**src/rtl/agc_pwr_est_if.sv**
```systemverilog
// Sample/result bundle for agc_pwr_est; sat_cnt exists only when
// AGC_PWR_EST_SAT_CNT_EN is defined.
interface agc_pwr_est_if #(parameter int DW = 10);
    logic                 est_ena;
    logic                 iq_valid;
    logic signed [DW-1:0] i_data;
    logic signed [DW-1:0] q_data;
    logic [1:0]           win_sel;
    logic [8:0]           pwr_est_dB;
    logic                 pwr_est_end;
    logic                 est_busy;
`ifdef AGC_PWR_EST_SAT_CNT_EN
    logic [11:0]          sat_cnt;

    modport master (output est_ena, iq_valid, i_data, q_data, win_sel,
                    input  pwr_est_dB, pwr_est_end, est_busy, sat_cnt);
    modport slave  (input  est_ena, iq_valid, i_data, q_data, win_sel,
                    output pwr_est_dB, pwr_est_end, est_busy, sat_cnt);
`else
    modport master (output est_ena, iq_valid, i_data, q_data, win_sel,
                    input  pwr_est_dB, pwr_est_end, est_busy);
    modport slave  (input  est_ena, iq_valid, i_data, q_data, win_sel,
                    output pwr_est_dB, pwr_est_end, est_busy);
`endif
endinterface

```
**src/rtl/agc_pwr_est.sv**
```systemverilog
// Windowed I^2+Q^2 power estimator with 0.125 dB/LSB log output.
// Optional saturated-sample counter enabled by AGC_PWR_EST_SAT_CNT_EN.
module agc_pwr_est #(
    parameter int DW = 10
) (
    input  logic         clk,
    input  logic         reset_n,
    agc_pwr_est_if.slave bus
);
    typedef enum logic [2:0] {IDLE, ACC, LOG1, LOG2, LOG3} state_e;

    state_e      state_q, state_d;
    logic [31:0] acc_q, acc_d;
    logic [11:0] cnt_q, cnt_d;
    logic [1:0]  win_q, win_d;
    logic [19:0] mean_q, mean_d;
    logic [8:0]  log2q_q, log2q_d;
    logic [8:0]  db_q, db_d;
    logic        end_q, end_d;

    logic signed [2*DW-1:0] i_sq, q_sq;
    logic [2*DW-1:0]        pwr;
    logic [11:0]            last_idx;
    logic                   take;
    logic [4:0]             shamt;
    logic [31:0]            acc_shr;
    logic [4:0]             lead;
    logic [19:0]            norm;
    logic [17:0]            db_prod;
    logic [9:0]             db_raw;

    assign i_sq    = bus.i_data * bus.i_data;
    assign q_sq    = bus.q_data * bus.q_data;
    assign pwr     = $unsigned(i_sq) + $unsigned(q_sq);
    // The pulse cycle is dead time: the new window starts one cycle later.
    assign take    = bus.iq_valid && !end_q;
    assign shamt   = 5'd6 + {2'b00, win_q, 1'b0};
    assign acc_shr = acc_q >> shamt;
    assign norm    = mean_q << (5'd19 - lead);
    assign db_prod = 18'(log2q_q) * 18'd385;
    assign db_raw  = db_prod[17:8];

    always_comb begin
        case (win_q)
            2'd0:    last_idx = 12'd63;
            2'd1:    last_idx = 12'd255;
            2'd2:    last_idx = 12'd1023;
            default: last_idx = 12'd4095;
        endcase
    end

    always_comb begin
        lead = '0;
        for (int unsigned b = 0; b < 20; b++) begin
            if (mean_q[b]) lead = 5'(b);
        end
    end

    always_comb begin
        state_d = state_q;
        acc_d   = acc_q;
        cnt_d   = cnt_q;
        win_d   = win_q;
        mean_d  = mean_q;
        log2q_d = log2q_q;
        db_d    = db_q;
        end_d   = 1'b0;
        if (!bus.est_ena) begin
            state_d = IDLE;
            acc_d   = '0;
            cnt_d   = '0;
        end else begin
            case (state_q)
                IDLE: begin
                    state_d = ACC;
                    win_d   = bus.win_sel;
                    acc_d   = '0;
                    cnt_d   = '0;
                end
                ACC: begin
                    if (take) begin
                        acc_d = acc_q + 32'(pwr);
                        cnt_d = cnt_q + 12'd1;
                        if (cnt_q == last_idx) state_d = LOG1;
                    end
                end
                LOG1: begin
                    mean_d  = acc_shr[19:0];
                    state_d = LOG2;
                end
                LOG2: begin
                    log2q_d = (mean_q == '0) ? '0 : {lead, norm[18:15]};
                    state_d = LOG3;
                end
                LOG3: begin
                    db_d    = (db_raw > 10'd511) ? 9'd511 : db_raw[8:0];
                    end_d   = 1'b1;
                    acc_d   = '0;
                    cnt_d   = '0;
                    win_d   = bus.win_sel;
                    state_d = ACC;
                end
                default: state_d = IDLE;
            endcase
        end
    end

    always_ff @(posedge clk or negedge reset_n) begin
        if (!reset_n) begin
            state_q <= IDLE;
            acc_q   <= '0;
            cnt_q   <= '0;
            win_q   <= '0;
            mean_q  <= '0;
            log2q_q <= '0;
            db_q    <= '0;
            end_q   <= 1'b0;
        end else begin
            state_q <= state_d;
            acc_q   <= acc_d;
            cnt_q   <= cnt_d;
            win_q   <= win_d;
            mean_q  <= mean_d;
            log2q_q <= log2q_d;
            db_q    <= db_d;
            end_q   <= end_d;
        end
    end

    assign bus.pwr_est_dB  = db_q;
    assign bus.pwr_est_end = end_q;
    assign bus.est_busy    = (state_q != IDLE);

`ifdef AGC_PWR_EST_SAT_CNT_EN
    localparam logic signed [DW-1:0] SMAX = {1'b0, {(DW-1){1'b1}}};
    localparam logic signed [DW-1:0] SMIN = {1'b1, {(DW-1){1'b0}}};

    logic [11:0] satc_q, satc_d, sato_q, sato_d;
    logic        is_sat;

    assign is_sat = (bus.i_data == SMAX) || (bus.i_data == SMIN) ||
                    (bus.q_data == SMAX) || (bus.q_data == SMIN);

    always_comb begin
        satc_d = satc_q;
        sato_d = sato_q;
        if (!bus.est_ena || state_q == IDLE || state_q == LOG3) begin
            satc_d = '0;
        end else if (state_q == ACC && take && is_sat) begin
            satc_d = satc_q + 12'd1;
        end
        if (bus.est_ena && state_q == LOG3) sato_d = satc_q;
    end

    always_ff @(posedge clk or negedge reset_n) begin
        if (!reset_n) begin
            satc_q <= '0;
            sato_q <= '0;
        end else begin
            satc_q <= satc_d;
            sato_q <= sato_d;
        end
    end

    assign bus.sat_cnt = sato_q;
`endif
endmodule
```
**src/flat_wrapper.sv**
```systemverilog
// flat-port wrapper written by rule: the top's interface ports become plain ports
module agc_pwr_est_flat 
#(
    parameter int DW = 10
)
  (clk, reset_n, bus_est_ena, bus_iq_valid, bus_i_data, bus_q_data, bus_win_sel, bus_pwr_est_dB, bus_pwr_est_end, bus_est_busy);
  agc_pwr_est_if #(.DW(DW)) bus_i ();
  input  logic clk;
  input  logic reset_n;
  input wire logic [$bits(bus_i.est_ena)-1:0] bus_est_ena;
  input wire logic [$bits(bus_i.iq_valid)-1:0] bus_iq_valid;
  input wire logic [$bits(bus_i.i_data)-1:0] bus_i_data;
  input wire logic [$bits(bus_i.q_data)-1:0] bus_q_data;
  input wire logic [$bits(bus_i.win_sel)-1:0] bus_win_sel;
  output wire logic [$bits(bus_i.pwr_est_dB)-1:0] bus_pwr_est_dB;
  output wire logic [$bits(bus_i.pwr_est_end)-1:0] bus_pwr_est_end;
  output wire logic [$bits(bus_i.est_busy)-1:0] bus_est_busy;
  assign bus_i.est_ena = bus_est_ena;
  assign bus_i.iq_valid = bus_iq_valid;
  assign bus_i.i_data = bus_i_data;
  assign bus_i.q_data = bus_q_data;
  assign bus_i.win_sel = bus_win_sel;
  assign bus_pwr_est_dB = bus_i.pwr_est_dB;
  assign bus_pwr_est_end = bus_i.pwr_est_end;
  assign bus_est_busy = bus_i.est_busy;
  agc_pwr_est #(.DW(DW)) u_core (.clk(clk), .reset_n(reset_n), .bus(bus_i));
endmodule
```
**config.mk**
```make
export PLATFORM = asap7
export DESIGN_NAME = agc_pwr_est_flat
export DESIGN_NICKNAME = d
export VERILOG_FILES = /design/src/rtl/agc_pwr_est_if.sv /design/src/rtl/agc_pwr_est.sv /design/src/flat_wrapper.sv
export SDC_FILE = /design/constraint.sdc
export NUM_CORES = 1
export LEC_CHECK = 0
export ABC_CLOCK_PERIOD_IN_PS = 1010
export BUFFER_PORTS_ARGS = -buffer_cell BUFx2_ASAP7_75t_R
export CAP_MARGIN = 30
export CORE_AREA = 3 3 31.1 31.3
export CORNER = TC
export CTS_CLUSTER_SIZE = 24
export DETAILED_ROUTE_END_ITERATION = 10
export DIE_AREA = 0 0 34.1 34.3
export GPL_ROUTABILITY_DRIVEN = 0
export PLACE_DENSITY = 0.41
export SLEW_MARGIN = 20
export SYNTH_ARGS = -nofsm -noshare
export SYNTH_HDL_FRONTEND = slang
export SYNTH_SLANG_ARGS = --single-unit
```
**constraint.sdc**
```tcl
# times in ps, capacitances in fF
create_clock -name clk -period 1010 [get_ports clk]
set_input_delay 50.5 -clock clk [delete_from_list [all_inputs] [get_ports clk]]
set_output_delay 50.5 -clock clk [all_outputs]
set_load 0.5 [all_outputs]
```
==> impl_metrics.py, run 1 <==
metrics = {
    "outcome": {
        "status": "complete, but fails checks",
        "violations": "negative setup slack",
    },
    "cells_and_area": {
        "final_cell_mix": "INVx1, BUFx3, FAx1, XNOR2x2, AND2x2",
        "area_delta_synth_final_pct": 16.9,
        "nets": 2065,
        "multi_input_area_um2": 141,
        "nFillCells": 3712,
        "layout_commonest_cell": "INVx1",
        "drive_gt1_share_pct": 44.6,
        "diodes": 0,
        "seq_area_um2": 33.4,
    },
    "setup_path": {
        "slowest_stage": "FAx1",
        "max_stage_delay_ps": 66,
        "crit_type": "in2reg",
        "critPathMostFrequentCell": "FAx1",
        "reg2reg_slack_ps": 349,
        "end_kind": "flip-flop",
        "critPathRequiredTime_ps": 1049,
        "start_kind": "input port",
        "worst_ep_arrival_time_ps": 1058,
        "critPathMaxFanout": 13,
    },
    "timing": {
        "rsz0062_at_grt": "true",
        "tightestPinTransition_ps": 196,
        "setup_viol": 9,
        "finalCriticalPeriod_ps": 1019,
        "slew_viol_final": 0,
        "fin_crit_sh_pct": 101,
        "finalHoldViolCount": 0,
        "finalWorstSetupSlack_ps": -8.74,
        "max_freq_ghz": 0.982,
        "slew_headroom_pct": 38.7,
        "fin_tns_setup_ps": -56.4,
        "finClkSkew_ps": 5.94,
    },
    "routing": {
        "postRouteWirelength_um": 4920,
        "drt-m2-wl_um": 1970,
        "wl_per_cell_um": 2.27,
        "route.m4.wl_um": 212,
        "vias_per_cell": 6.72,
        "dr.pass1.iters": 4,
        "wl_m3_um": 2620,
        "ant_nets": 0,
        "route.vias.total": 14500,
        "drc": 0,
        "drtIter0Drc": 417,
    },
    "floorplanning": {
        "start_util_pct": 25.0,
        "fp.dieH_um": 34.3,
        "row_count": 103,
        "design.core.area_um2": 779,
        "die_w_um": 34.1,
        "dieArea_um2": 1170,
        "io_pins": 37,
    },
    "global_routing": {
        "grt_max_degree": 62,
        "grt_pass1_vias": 13700,
        "grt-ovfl-total": 0,
        "grt_use_total_pct": 5.04,
        "grt_pass1_wl_um": 7580,
    },
    "clock_network": {
        "tritoncts": "built",
        "clock_path_buffers": 2,
        "h-tree-depth": 3,
        "cts-buffers-inserted": 9,
        "ctsHoldBuffers": 0,
        "clock_latency_ps": 60,
        "cts.clk_slew.worst_paths_ps": 20,
        "ctsRootBufferMaster": "BUFx8",
        "cts_sinks": 88,
    },
    "yosys": {
        "netlist_instances": 1629,
        "avgSynthCellArea_um2": 0.120,
        "ys_warn_count": 1,
        "synth_ff_type": "DFFASRHQNx1",
        "synth_area_um2": 195,
        "ys_seq_elements": 88,
        "synth_seq_area_share_pct": 17.1,
        "ys_async_sr_fraction_pct": 100,
        "ys_types": 48,
    },
    "place": {
        "dp_hpwl_um": 4080,
        "portBuffers": 36,
        "pre_cts_slack_ps": -118,
    },
    "run": {
        "drv_cap": 0,
    },
    "worst_hold_path": {
        "hp-class": "in2async",
    },
}
[per-layer routing]
metal	track usage [%]	vias to the layer above	share of wire (%)
M6	0	0	0
M7	0	-	0
M1	-	5472	-
M5	1.15	2	2.3
M2	11.3	8545	40
M4	0.681	60	4.3
M3	11.0	470	53
[cells by family (layout without fill, tap and decap cells)]
| kind of cell | count (synthesis) | after routing | share of synthesized area [%] |
|---|---|---|---|
| buffers and inverters | 409 | 600 | 10.8 |
| AO/OA/AOI/OAI | 408 | 408 | 23.7 |
| AND/OR/NAND/NOR | 376 | 376 | 17.3 |
| adder cells (fa/ha/maj) | 179 | 179 | 17.2 |
| XOR/XNOR | 168 | 168 | 13.9 |
| flip-flops | 88 | 88 | 17.1 |
| other | 1 | 88 | 0.0225 |
[registers in the layout, indices dropped and copies added (netlist names)]
signal	count
u_core.cnt_q	12
u_core.mean_q	20
u_core.acc_q	32
u_core.state_q	3
u_core.bus.pwr_est_end	1
u_core.log2q_q	9
u_core.win_q	2
u_core.bus.pwr_est_dB	9
[through the flow]
stage / instance area (um2) / utilization [%] / cells / hold WS (ps)
2_1_floorplan: 200 / - / 1716 / 29.3
3_3_place_gp: 220 / 28.2 / 2119 / 57.0
3_5_place_dp: 220 / 28.2 / 2119 / 57.5
4_1_cts: 227 / 29.1 / 2159 / 5.94
5_1_grt: 228 / 29.2 / 2165 / 1.84
6_report: 228 / 29.2 / 2165 / 0.603
[worst max-delay path: cells and delay by family]
kind,cells,cell delay [ps]
AND/OR/NAND/NOR,5,158
AO/OA/AOI/OAI,8,234
buffers and inverters,9,176
adder cells (fa/ha/maj),10,432
[Yosys cell counts, types with 8 or more instances]
master,instances,share of area [%]
AOI21x1,22,1.3
AND2x2,121,5.4
FAx1,137,14
NAND2x1,75,3.4
OAI21x1,44,2.6
OA21x2,86,4.5
AO21x1,92,4.1
AOI211x1,9,0.81
DFFASRHQNx1,88,17
NOR2x1,22,0.99
XOR2x2,28,2.3
MAJx2,42,2.8
AO22x1,10,0.67
AO32x1,15,0.90
INVx1,314,7.1
OR2x2,24,1.1
OA211x2,94,5.6
OR3x1,49,2.2
AND3x1,46,2.1
XNOR2x2,136,11
AND4x1,17,0.89
BUFx2,88,3.3
OR4x1,12,0.63
OA22x2,8,0.60
AOI22x1,10,0.75
[final timing paths]
kind	cells past startpoint	start	endpoint
worst max-delay path	32	bus_i_data[2]	u_core.acc_q[31]
min in group clk	2	bus_win_sel[1]	u_core.win_q[1]
worst min register to register	1	u_core.bus.pwr_est_dB[1]	u_core.bus.pwr_est_dB[1]
worst min-delay path	1	reset_n	u_core.bus.pwr_est_end
worst max register to register	20	u_core.acc_q[0]	u_core.acc_q[31]
max in group asynchronous	2	reset_n	u_core.acc_q[2]
[what timing repair did]
action,CTS,global route
setup buffers,23,6
resized for setup,49,7
hold endpoints to repair,0,0
gates cloned,1,0
pin swaps,44,38
endpoints found under the setup margin,16,16
[layout make-up]
| type | instances | share of cell area (%) |
|---|---|---|
| multi-input combinational | 1131 | 61.9 |
| sequential | 88 | 14.7 |
| timing repair buffer | 269 | 11.2 |
| inverter | 315 | 6.13 |
| tap | 258 | 3.31 |
| tie | 88 | 1.69 |
| clock buffer | 11 | 0.871 |
| clock inverter | 5 | 0.314 |
Power of run 1 is not shown: default switching activity piles up to over one toggle a cycle in this logic, so the estimate is an artifact.
==> run 2: changes to the inputs <==
--- a/config.mk
+++ b/config.mk
@@ -5,16 +5,16 @@
 export SDC_FILE = /design/constraint.sdc
 export NUM_CORES = 1
 export LEC_CHECK = 0
-export ABC_CLOCK_PERIOD_IN_PS = 1010
+export ABC_CLOCK_PERIOD_IN_PS = 1050
 export BUFFER_PORTS_ARGS = -buffer_cell BUFx2_ASAP7_75t_R
 export CAP_MARGIN = 30
-export CORE_AREA = 3 3 31.1 31.3
+export CORE_AREA = 3 3 22 22.2
 export CORNER = TC
 export CTS_CLUSTER_SIZE = 24
 export DETAILED_ROUTE_END_ITERATION = 10
-export DIE_AREA = 0 0 34.1 34.3
+export DIE_AREA = 0 0 25 25.2
 export GPL_ROUTABILITY_DRIVEN = 0
-export PLACE_DENSITY = 0.41
+export PLACE_DENSITY = 0.72
 export SLEW_MARGIN = 20
 export SYNTH_ARGS = -nofsm -noshare
 export SYNTH_HDL_FRONTEND = slang
==> constraint.sdc (replaced) <==
# times in ps, capacitances in fF
create_clock -name clk -period 1050 [get_ports clk]
set_input_delay 52.5 -clock clk [delete_from_list [all_inputs] [get_ports clk]]
set_output_delay 52.5 -clock clk [all_outputs]
set_load 0.5 [all_outputs]
==> run 2 against run 1 <==
Effect of this change:
- via count is 0.35% higher
- critical path depth up 1
- utilization up 31 points
- die area shrank 46%
- final area is 5.7% lower
- first-iteration DRC count fell by 7.4%
- global-route usage rose by 2.7 points
- routed wire length down 17%
- the run now ends clean
- non-clock buffer count fell by 76
- sequential share of layout area grew 0.89 points
- setup slack gained 40 ps
==> impl_metrics.py, run 2 (synthesis results as in run 1) <==
metrics = {
    "clock_network": {
        "tritoncts": "built",
        "cts_sinks": 88,
        "clock_path_buffers": 2,
        "h-tree-depth": 3,
        "cts_resized": 0,
        "cts.clk_slew.worst_paths_ps": 30,
        "cts-buffers-inserted": 9,
        "clock_latency_ps": 69,
        "ctsRootBufferMaster": "BUFx4",
    },
    "floorplanning": {
        "start_util_pct": 54.4,
        "design.core.area_um2": 358,
        "die_w_um": 25,
        "dieArea_um2": 630,
        "row_count": 70,
        "fp.dieH_um": 25.2,
        "io_pins": 37,
    },
    "global_routing": {
        "grt-ovfl-total": 0,
        "use_m3_pct": 16.8,
        "gr-usage-m2_pct": 17.6,
        "grt_use_total_pct": 7.73,
        "grt_max_degree": 62,
        "grt_use_m4_pct": 1.43,
        "grt_pass1_vias": 13500,
        "top_usage_layer": "M2",
        "grt_pass1_wl_um": 6570,
    },
    "setup_path": {
        "worst_ep_arrival_time_ps": 1068,
        "critPathMostFrequentCell": "FAx1",
        "critPathMaxFanout": 12,
        "start_kind": "input port",
        "end_kind": "flip-flop",
        "slowest_stage": "FAx1",
        "max_stage_delay_ps": 62,
        "critPathRequiredTime_ps": 1100,
        "crit_type": "in2reg",
    },
    "timing": {
        "tightestPinTransition_ps": 191,
        "fin_crit_sh_pct": 97.0,
        "setup_viol": 0,
        "max_freq_ghz": 0.982,
        "finClkSkew_ps": 5.61,
        "slew_viol_final": 0,
        "finalCriticalPeriod_ps": 1019,
        "slew_headroom_pct": 40.2,
        "holdWs_ps": 13.2,
        "fin_tns_setup_ps": 0,
        "finalHoldViolCount": 0,
    },
    "cells_and_area": {
        "drive_gt1_share_pct": 42.1,
        "regMostFlops": "u_core.acc_q",
        "diodes": 0,
        "nets": 1991,
        "final_cell_mix": "INVx1, BUFx3, FAx1, XNOR2x2, AND2x2",
        "final_cells": 1973,
        "largest_register_ffs": 32,
        "layout_commonest_cell": "INVx1",
        "reg_top3": "u_core.acc_q: 32 flops, u_core.mean_q: 20 flops, u_core.cnt_q: 12 flops",
        "area_delta_synth_final_pct": 10.2,
    },
    "place": {
        "portBuffers": 36,
        "dp_hpwl_um": 3350,
        "dp_cells": 1949,
    },
    "routing": {
        "wl_per_cell_um": 2.07,
        "drtIter0Drc": 386,
        "drc": 0,
        "vias_per_cell": 7.40,
        "route.vias.total": 14600,
        "dr.pass1.iters": 4,
        "postRouteWirelength_um": 4080,
        "ant_nets": 0,
    },
    "run": {
        "drv_cap": 0,
    },
    "outcome": {
        "status": "complete, no violations",
    },
    "worst_hold_path": {
        "hp-class": "in2async",
    },
}
[run 2: worst max-delay path, delay by kind of cell]
family | cells | cell delay (ps)
AO/OA/AOI/OAI | 9 | 262
adder cells (fa/ha/maj) | 8 | 360
buffers and inverters | 9 | 183
AND/OR/NAND/NOR | 7 | 205
[run 2: cell type report]
class	count	area (um2)
Tap cell	140	4.08
Sequential cell	88	33.4
Multi-Input combinational cell	1133	141
Timing Repair Buffer	193	16.5
Clock buffer	10	1.12
Tie cell	88	3.85
Fill cell	2024	144
Clock inverter	6	1.01
Inverter	315	13.9
[run 2: final timing paths]
check | start | endpoint | slack (ps) | cells past startpoint
hold reg to reg | u_core.bus.pwr_est_dB[6] | u_core.bus.pwr_est_dB[6] | 56 | 1
setup / recovery | bus_i_data[5] | u_core.acc_q[20] | 31 | 33
max in group asynchronous | reset_n | u_core.log2q_q[0] | 904 | 3
hold / removal | reset_n | u_core.acc_q[27] | 13 | 2
setup reg to reg | u_core.acc_q[0] | u_core.acc_q[20] | 391 | 20
min in group clk | bus_win_sel[0] | u_core.win_q[0] | 16 | 3
[run 2: per-layer routing]
layer  vias up  part of all wire [%]  wire length (um)
M5           0                   1.6                67
M7           -                     0                 0
M4          46                   9.7               397
M3         839                    53              2180
M6           0                     0                 0
M2        8382                    35              1440
M1        5333                     -                 -
[run 2: per-stage QoR]
step	area (um2)	worst slack [ps]	util, %
final	215	31.3	59.9
after global routing	215	-2.09	59.9
after CTS	214	8.07	59.8
after detailed placement	212	-68.1	59.1
after global placement	212	-51.4	59.1
after floorplan	200	-69.1	-
[run 2: repair_timing]
action / CTS / global route
setup buffers: 0 / 3
endpoints found under the hold margin: 9 / 0
hold buffers: 3 / 0
setup endpoints to repair: 0 / 11
Power of run 2 is left out for the same reason.
==> run 3: changes to the inputs <==
--- a/config.mk
+++ b/config.mk
@@ -5,7 +5,6 @@
 export SDC_FILE = /design/constraint.sdc
 export NUM_CORES = 1
 export LEC_CHECK = 0
-export ABC_CLOCK_PERIOD_IN_PS = 1050
 export BUFFER_PORTS_ARGS = -buffer_cell BUFx2_ASAP7_75t_R
 export CAP_MARGIN = 30
 export CORE_AREA = 3 3 22 22.2
@@ -15,6 +14,7 @@
 export DIE_AREA = 0 0 25 25.2
 export GPL_ROUTABILITY_DRIVEN = 0
 export PLACE_DENSITY = 0.72
+export RECOVER_POWER = 25
 export SLEW_MARGIN = 20
 export SYNTH_ARGS = -nofsm -noshare
 export SYNTH_HDL_FRONTEND = slang
==> run 3 against run 2 <==
Effect of this change:
- sequential cell count unchanged
- routed wire length is the same
- clock skew stayed put
- global-route usage stayed put
- final area barely moved
- hold slack gained 3.1 ps
- via count stayed put
- first-iteration DRC count did not move
- utilization is essentially flat
- register-to-register slack barely moved
- sequential share of layout area hardly changed
- non-clock buffer count did not move
- critical path type unchanged
- largest cell class unchanged
==> impl_metrics.py, run 3 (synthesis results as in run 1) <==
metrics = {
    "floorplanning": {
        "row_count": 70,
        "design.core.area_um2": 358,
        "start_util_pct": 54.4,
        "die_w_um": 25,
        "dieArea_um2": 630,
        "io_pins": 37,
        "fp.dieH_um": 25.2,
    },
    "routing": {
        "dr.pass1.iters": 4,
        "vias_per_cell": 7.40,
        "drc": 0,
        "route.vias.total": 14600,
        "drtIter0Drc": 386,
        "ant_nets": 0,
        "postRouteWirelength_um": 4080,
        "wl_per_cell_um": 2.07,
    },
    "cells_and_area": {
        "final_cell_mix": "INVx1, BUFx3, FAx1, XNOR2x2, AND2x2",
        "regMostFlops": "u_core.acc_q",
        "stdcell_area_um2": 215,
        "final_cells": 1973,
        "area_delta_synth_final_pct": 10.2,
        "largest_register_ffs": 32,
        "reg_top3": "u_core.acc_q: 32 flops, u_core.mean_q: 20 flops, u_core.cnt_q: 12 flops",
        "drive_gt1_share_pct": 42.1,
        "nets": 1991,
        "diodes": 0,
        "layout_commonest_cell": "INVx1",
        "nFillCells": 2022,
        "fin_util_pct": 59.9,
    },
    "clock_network": {
        "cts-buffers-inserted": 9,
        "cts_sinks": 88,
        "cts.clk_slew.worst_paths_ps": 30,
        "clock_latency_ps": 69,
        "cts_resized": 0,
        "clock_path_buffers": 2,
        "tritoncts": "built",
        "ctsRootBufferMaster": "BUFx4",
        "h-tree-depth": 3,
    },
    "worst_hold_path": {
        "hp-start": "bus_win_sel[0]",
        "min_path_cells": 3,
        "hp-class": "in2reg",
        "min_to": "u_core.win_q[0]",
    },
    "timing": {
        "tightestPinTransition_ps": 205,
        "slew_viol_final": 0,
        "fin_crit_sh_pct": 97.0,
        "fin_tns_setup_ps": 0,
        "finalHoldViolCount": 0,
        "max_freq_ghz": 0.982,
        "finClkSkew_ps": 5.61,
        "setup_viol": 0,
        "finalCriticalPeriod_ps": 1019,
        "slew_headroom_pct": 36.0,
    },
    "global_routing": {
        "grt_use_total_pct": 7.73,
        "grt_pass1_vias": 13500,
        "grt_pass1_wl_um": 6570,
        "grt_max_degree": 62,
        "grt-ovfl-total": 0,
    },
    "setup_path": {
        "slowest_stage": "FAx1",
        "critPathRequiredTime_ps": 1100,
        "reg2reg_depth": 20,
        "r2r-end": "u_core.acc_q[20]",
        "max_stage_delay_ps": 62,
        "end_kind": "flip-flop",
        "start_kind": "input port",
        "reg2reg_slack_ps": 391,
        "critPathMostFrequentCell": "FAx1",
        "regToRegStartpoint": "u_core.acc_q[0]",
        "worst_ep_arrival_time_ps": 1068,
        "crit_type": "in2reg",
        "critPathMaxFanout": 12,
    },
    "place": {
        "dp_hpwl_um": 3350,
        "portBuffers": 36,
        "placed_cell_area_um2": 212,
        "dp_cells": 1949,
    },
    "outcome": {
        "status": "complete, no violations",
    },
    "run": {
        "drv_cap": 0,
    },
}
run 3: changes by cell type in the layout (fill, tap and decap cells not counted):
cell / before / now
BUFx3: 152 / 151
BUFx2: 38 / 39
run 3: metrics by stage:
step	setup WS (ps)	hold slack (ps)
after floorplan	-69.1	31.3
after global placement	-51.4	57.0
after detailed placement	-68.1	56.8
after CTS	8.07	14.4
after global routing	-2.09	11.5
final	31.3	16.3
run 3: critical path: cells and delay by family:
kind                     cells  cell delay, ps
adder cells (fa/ha/maj)      8             360
AND/OR/NAND/NOR              7             205
buffers and inverters        9             183
AO/OA/AOI/OAI                9             262
run 3: metal layers:
| layer | wire [um] | track usage (%) |
|---|---|---|
| M2 | 1440 | 17.6 |
| M3 | 2180 | 16.8 |
| M4 | 397 | 1.43 |
| M5 | 67 | 1.26 |
| M6 | 0 | 0 |
| M7 | 0 | 0 |
run 3: timing repair:
item                                    4_1_cts  5_1_grt
endpoints found under the setup margin        0       11
hold endpoints to repair                      9        0
setup buffers                                 0        3
hold buffers                                  3        0
run 3: worst max path at each step:
stage / from / end / slack, ps / cells past startpoint
2_1_floorplan: bus_q_data[4] / u_core.acc_q[31] / -69 / 31
3_3_place_gp: bus_i_data[7] / u_core.acc_q[31] / -51 / 31
3_5_place_dp: bus_i_data[7] / u_core.acc_q[31] / -68 / 31
4_1_cts: bus_i_data[7] / u_core.acc_q[31] / 8 / 31
5_1_grt: bus_i_data[7] / u_core.acc_q[20] / -2 / 34
6_report: bus_i_data[5] / u_core.acc_q[20] / 31 / 33
run 3: final cells by class:
cell class,count,area [um2],share of cell area (%)
Multi-Input combinational cell,1133,141,65.6
Sequential cell,88,33.4,15.5
Timing Repair Buffer,193,16.5,7.68
Inverter,315,13.9,6.45
Tap cell,140,4.08,1.90
Tie cell,88,3.85,1.79
Clock buffer,10,1.12,0.523
Clock inverter,6,1.01,0.469
Power of run 3 is left out for the same reason.
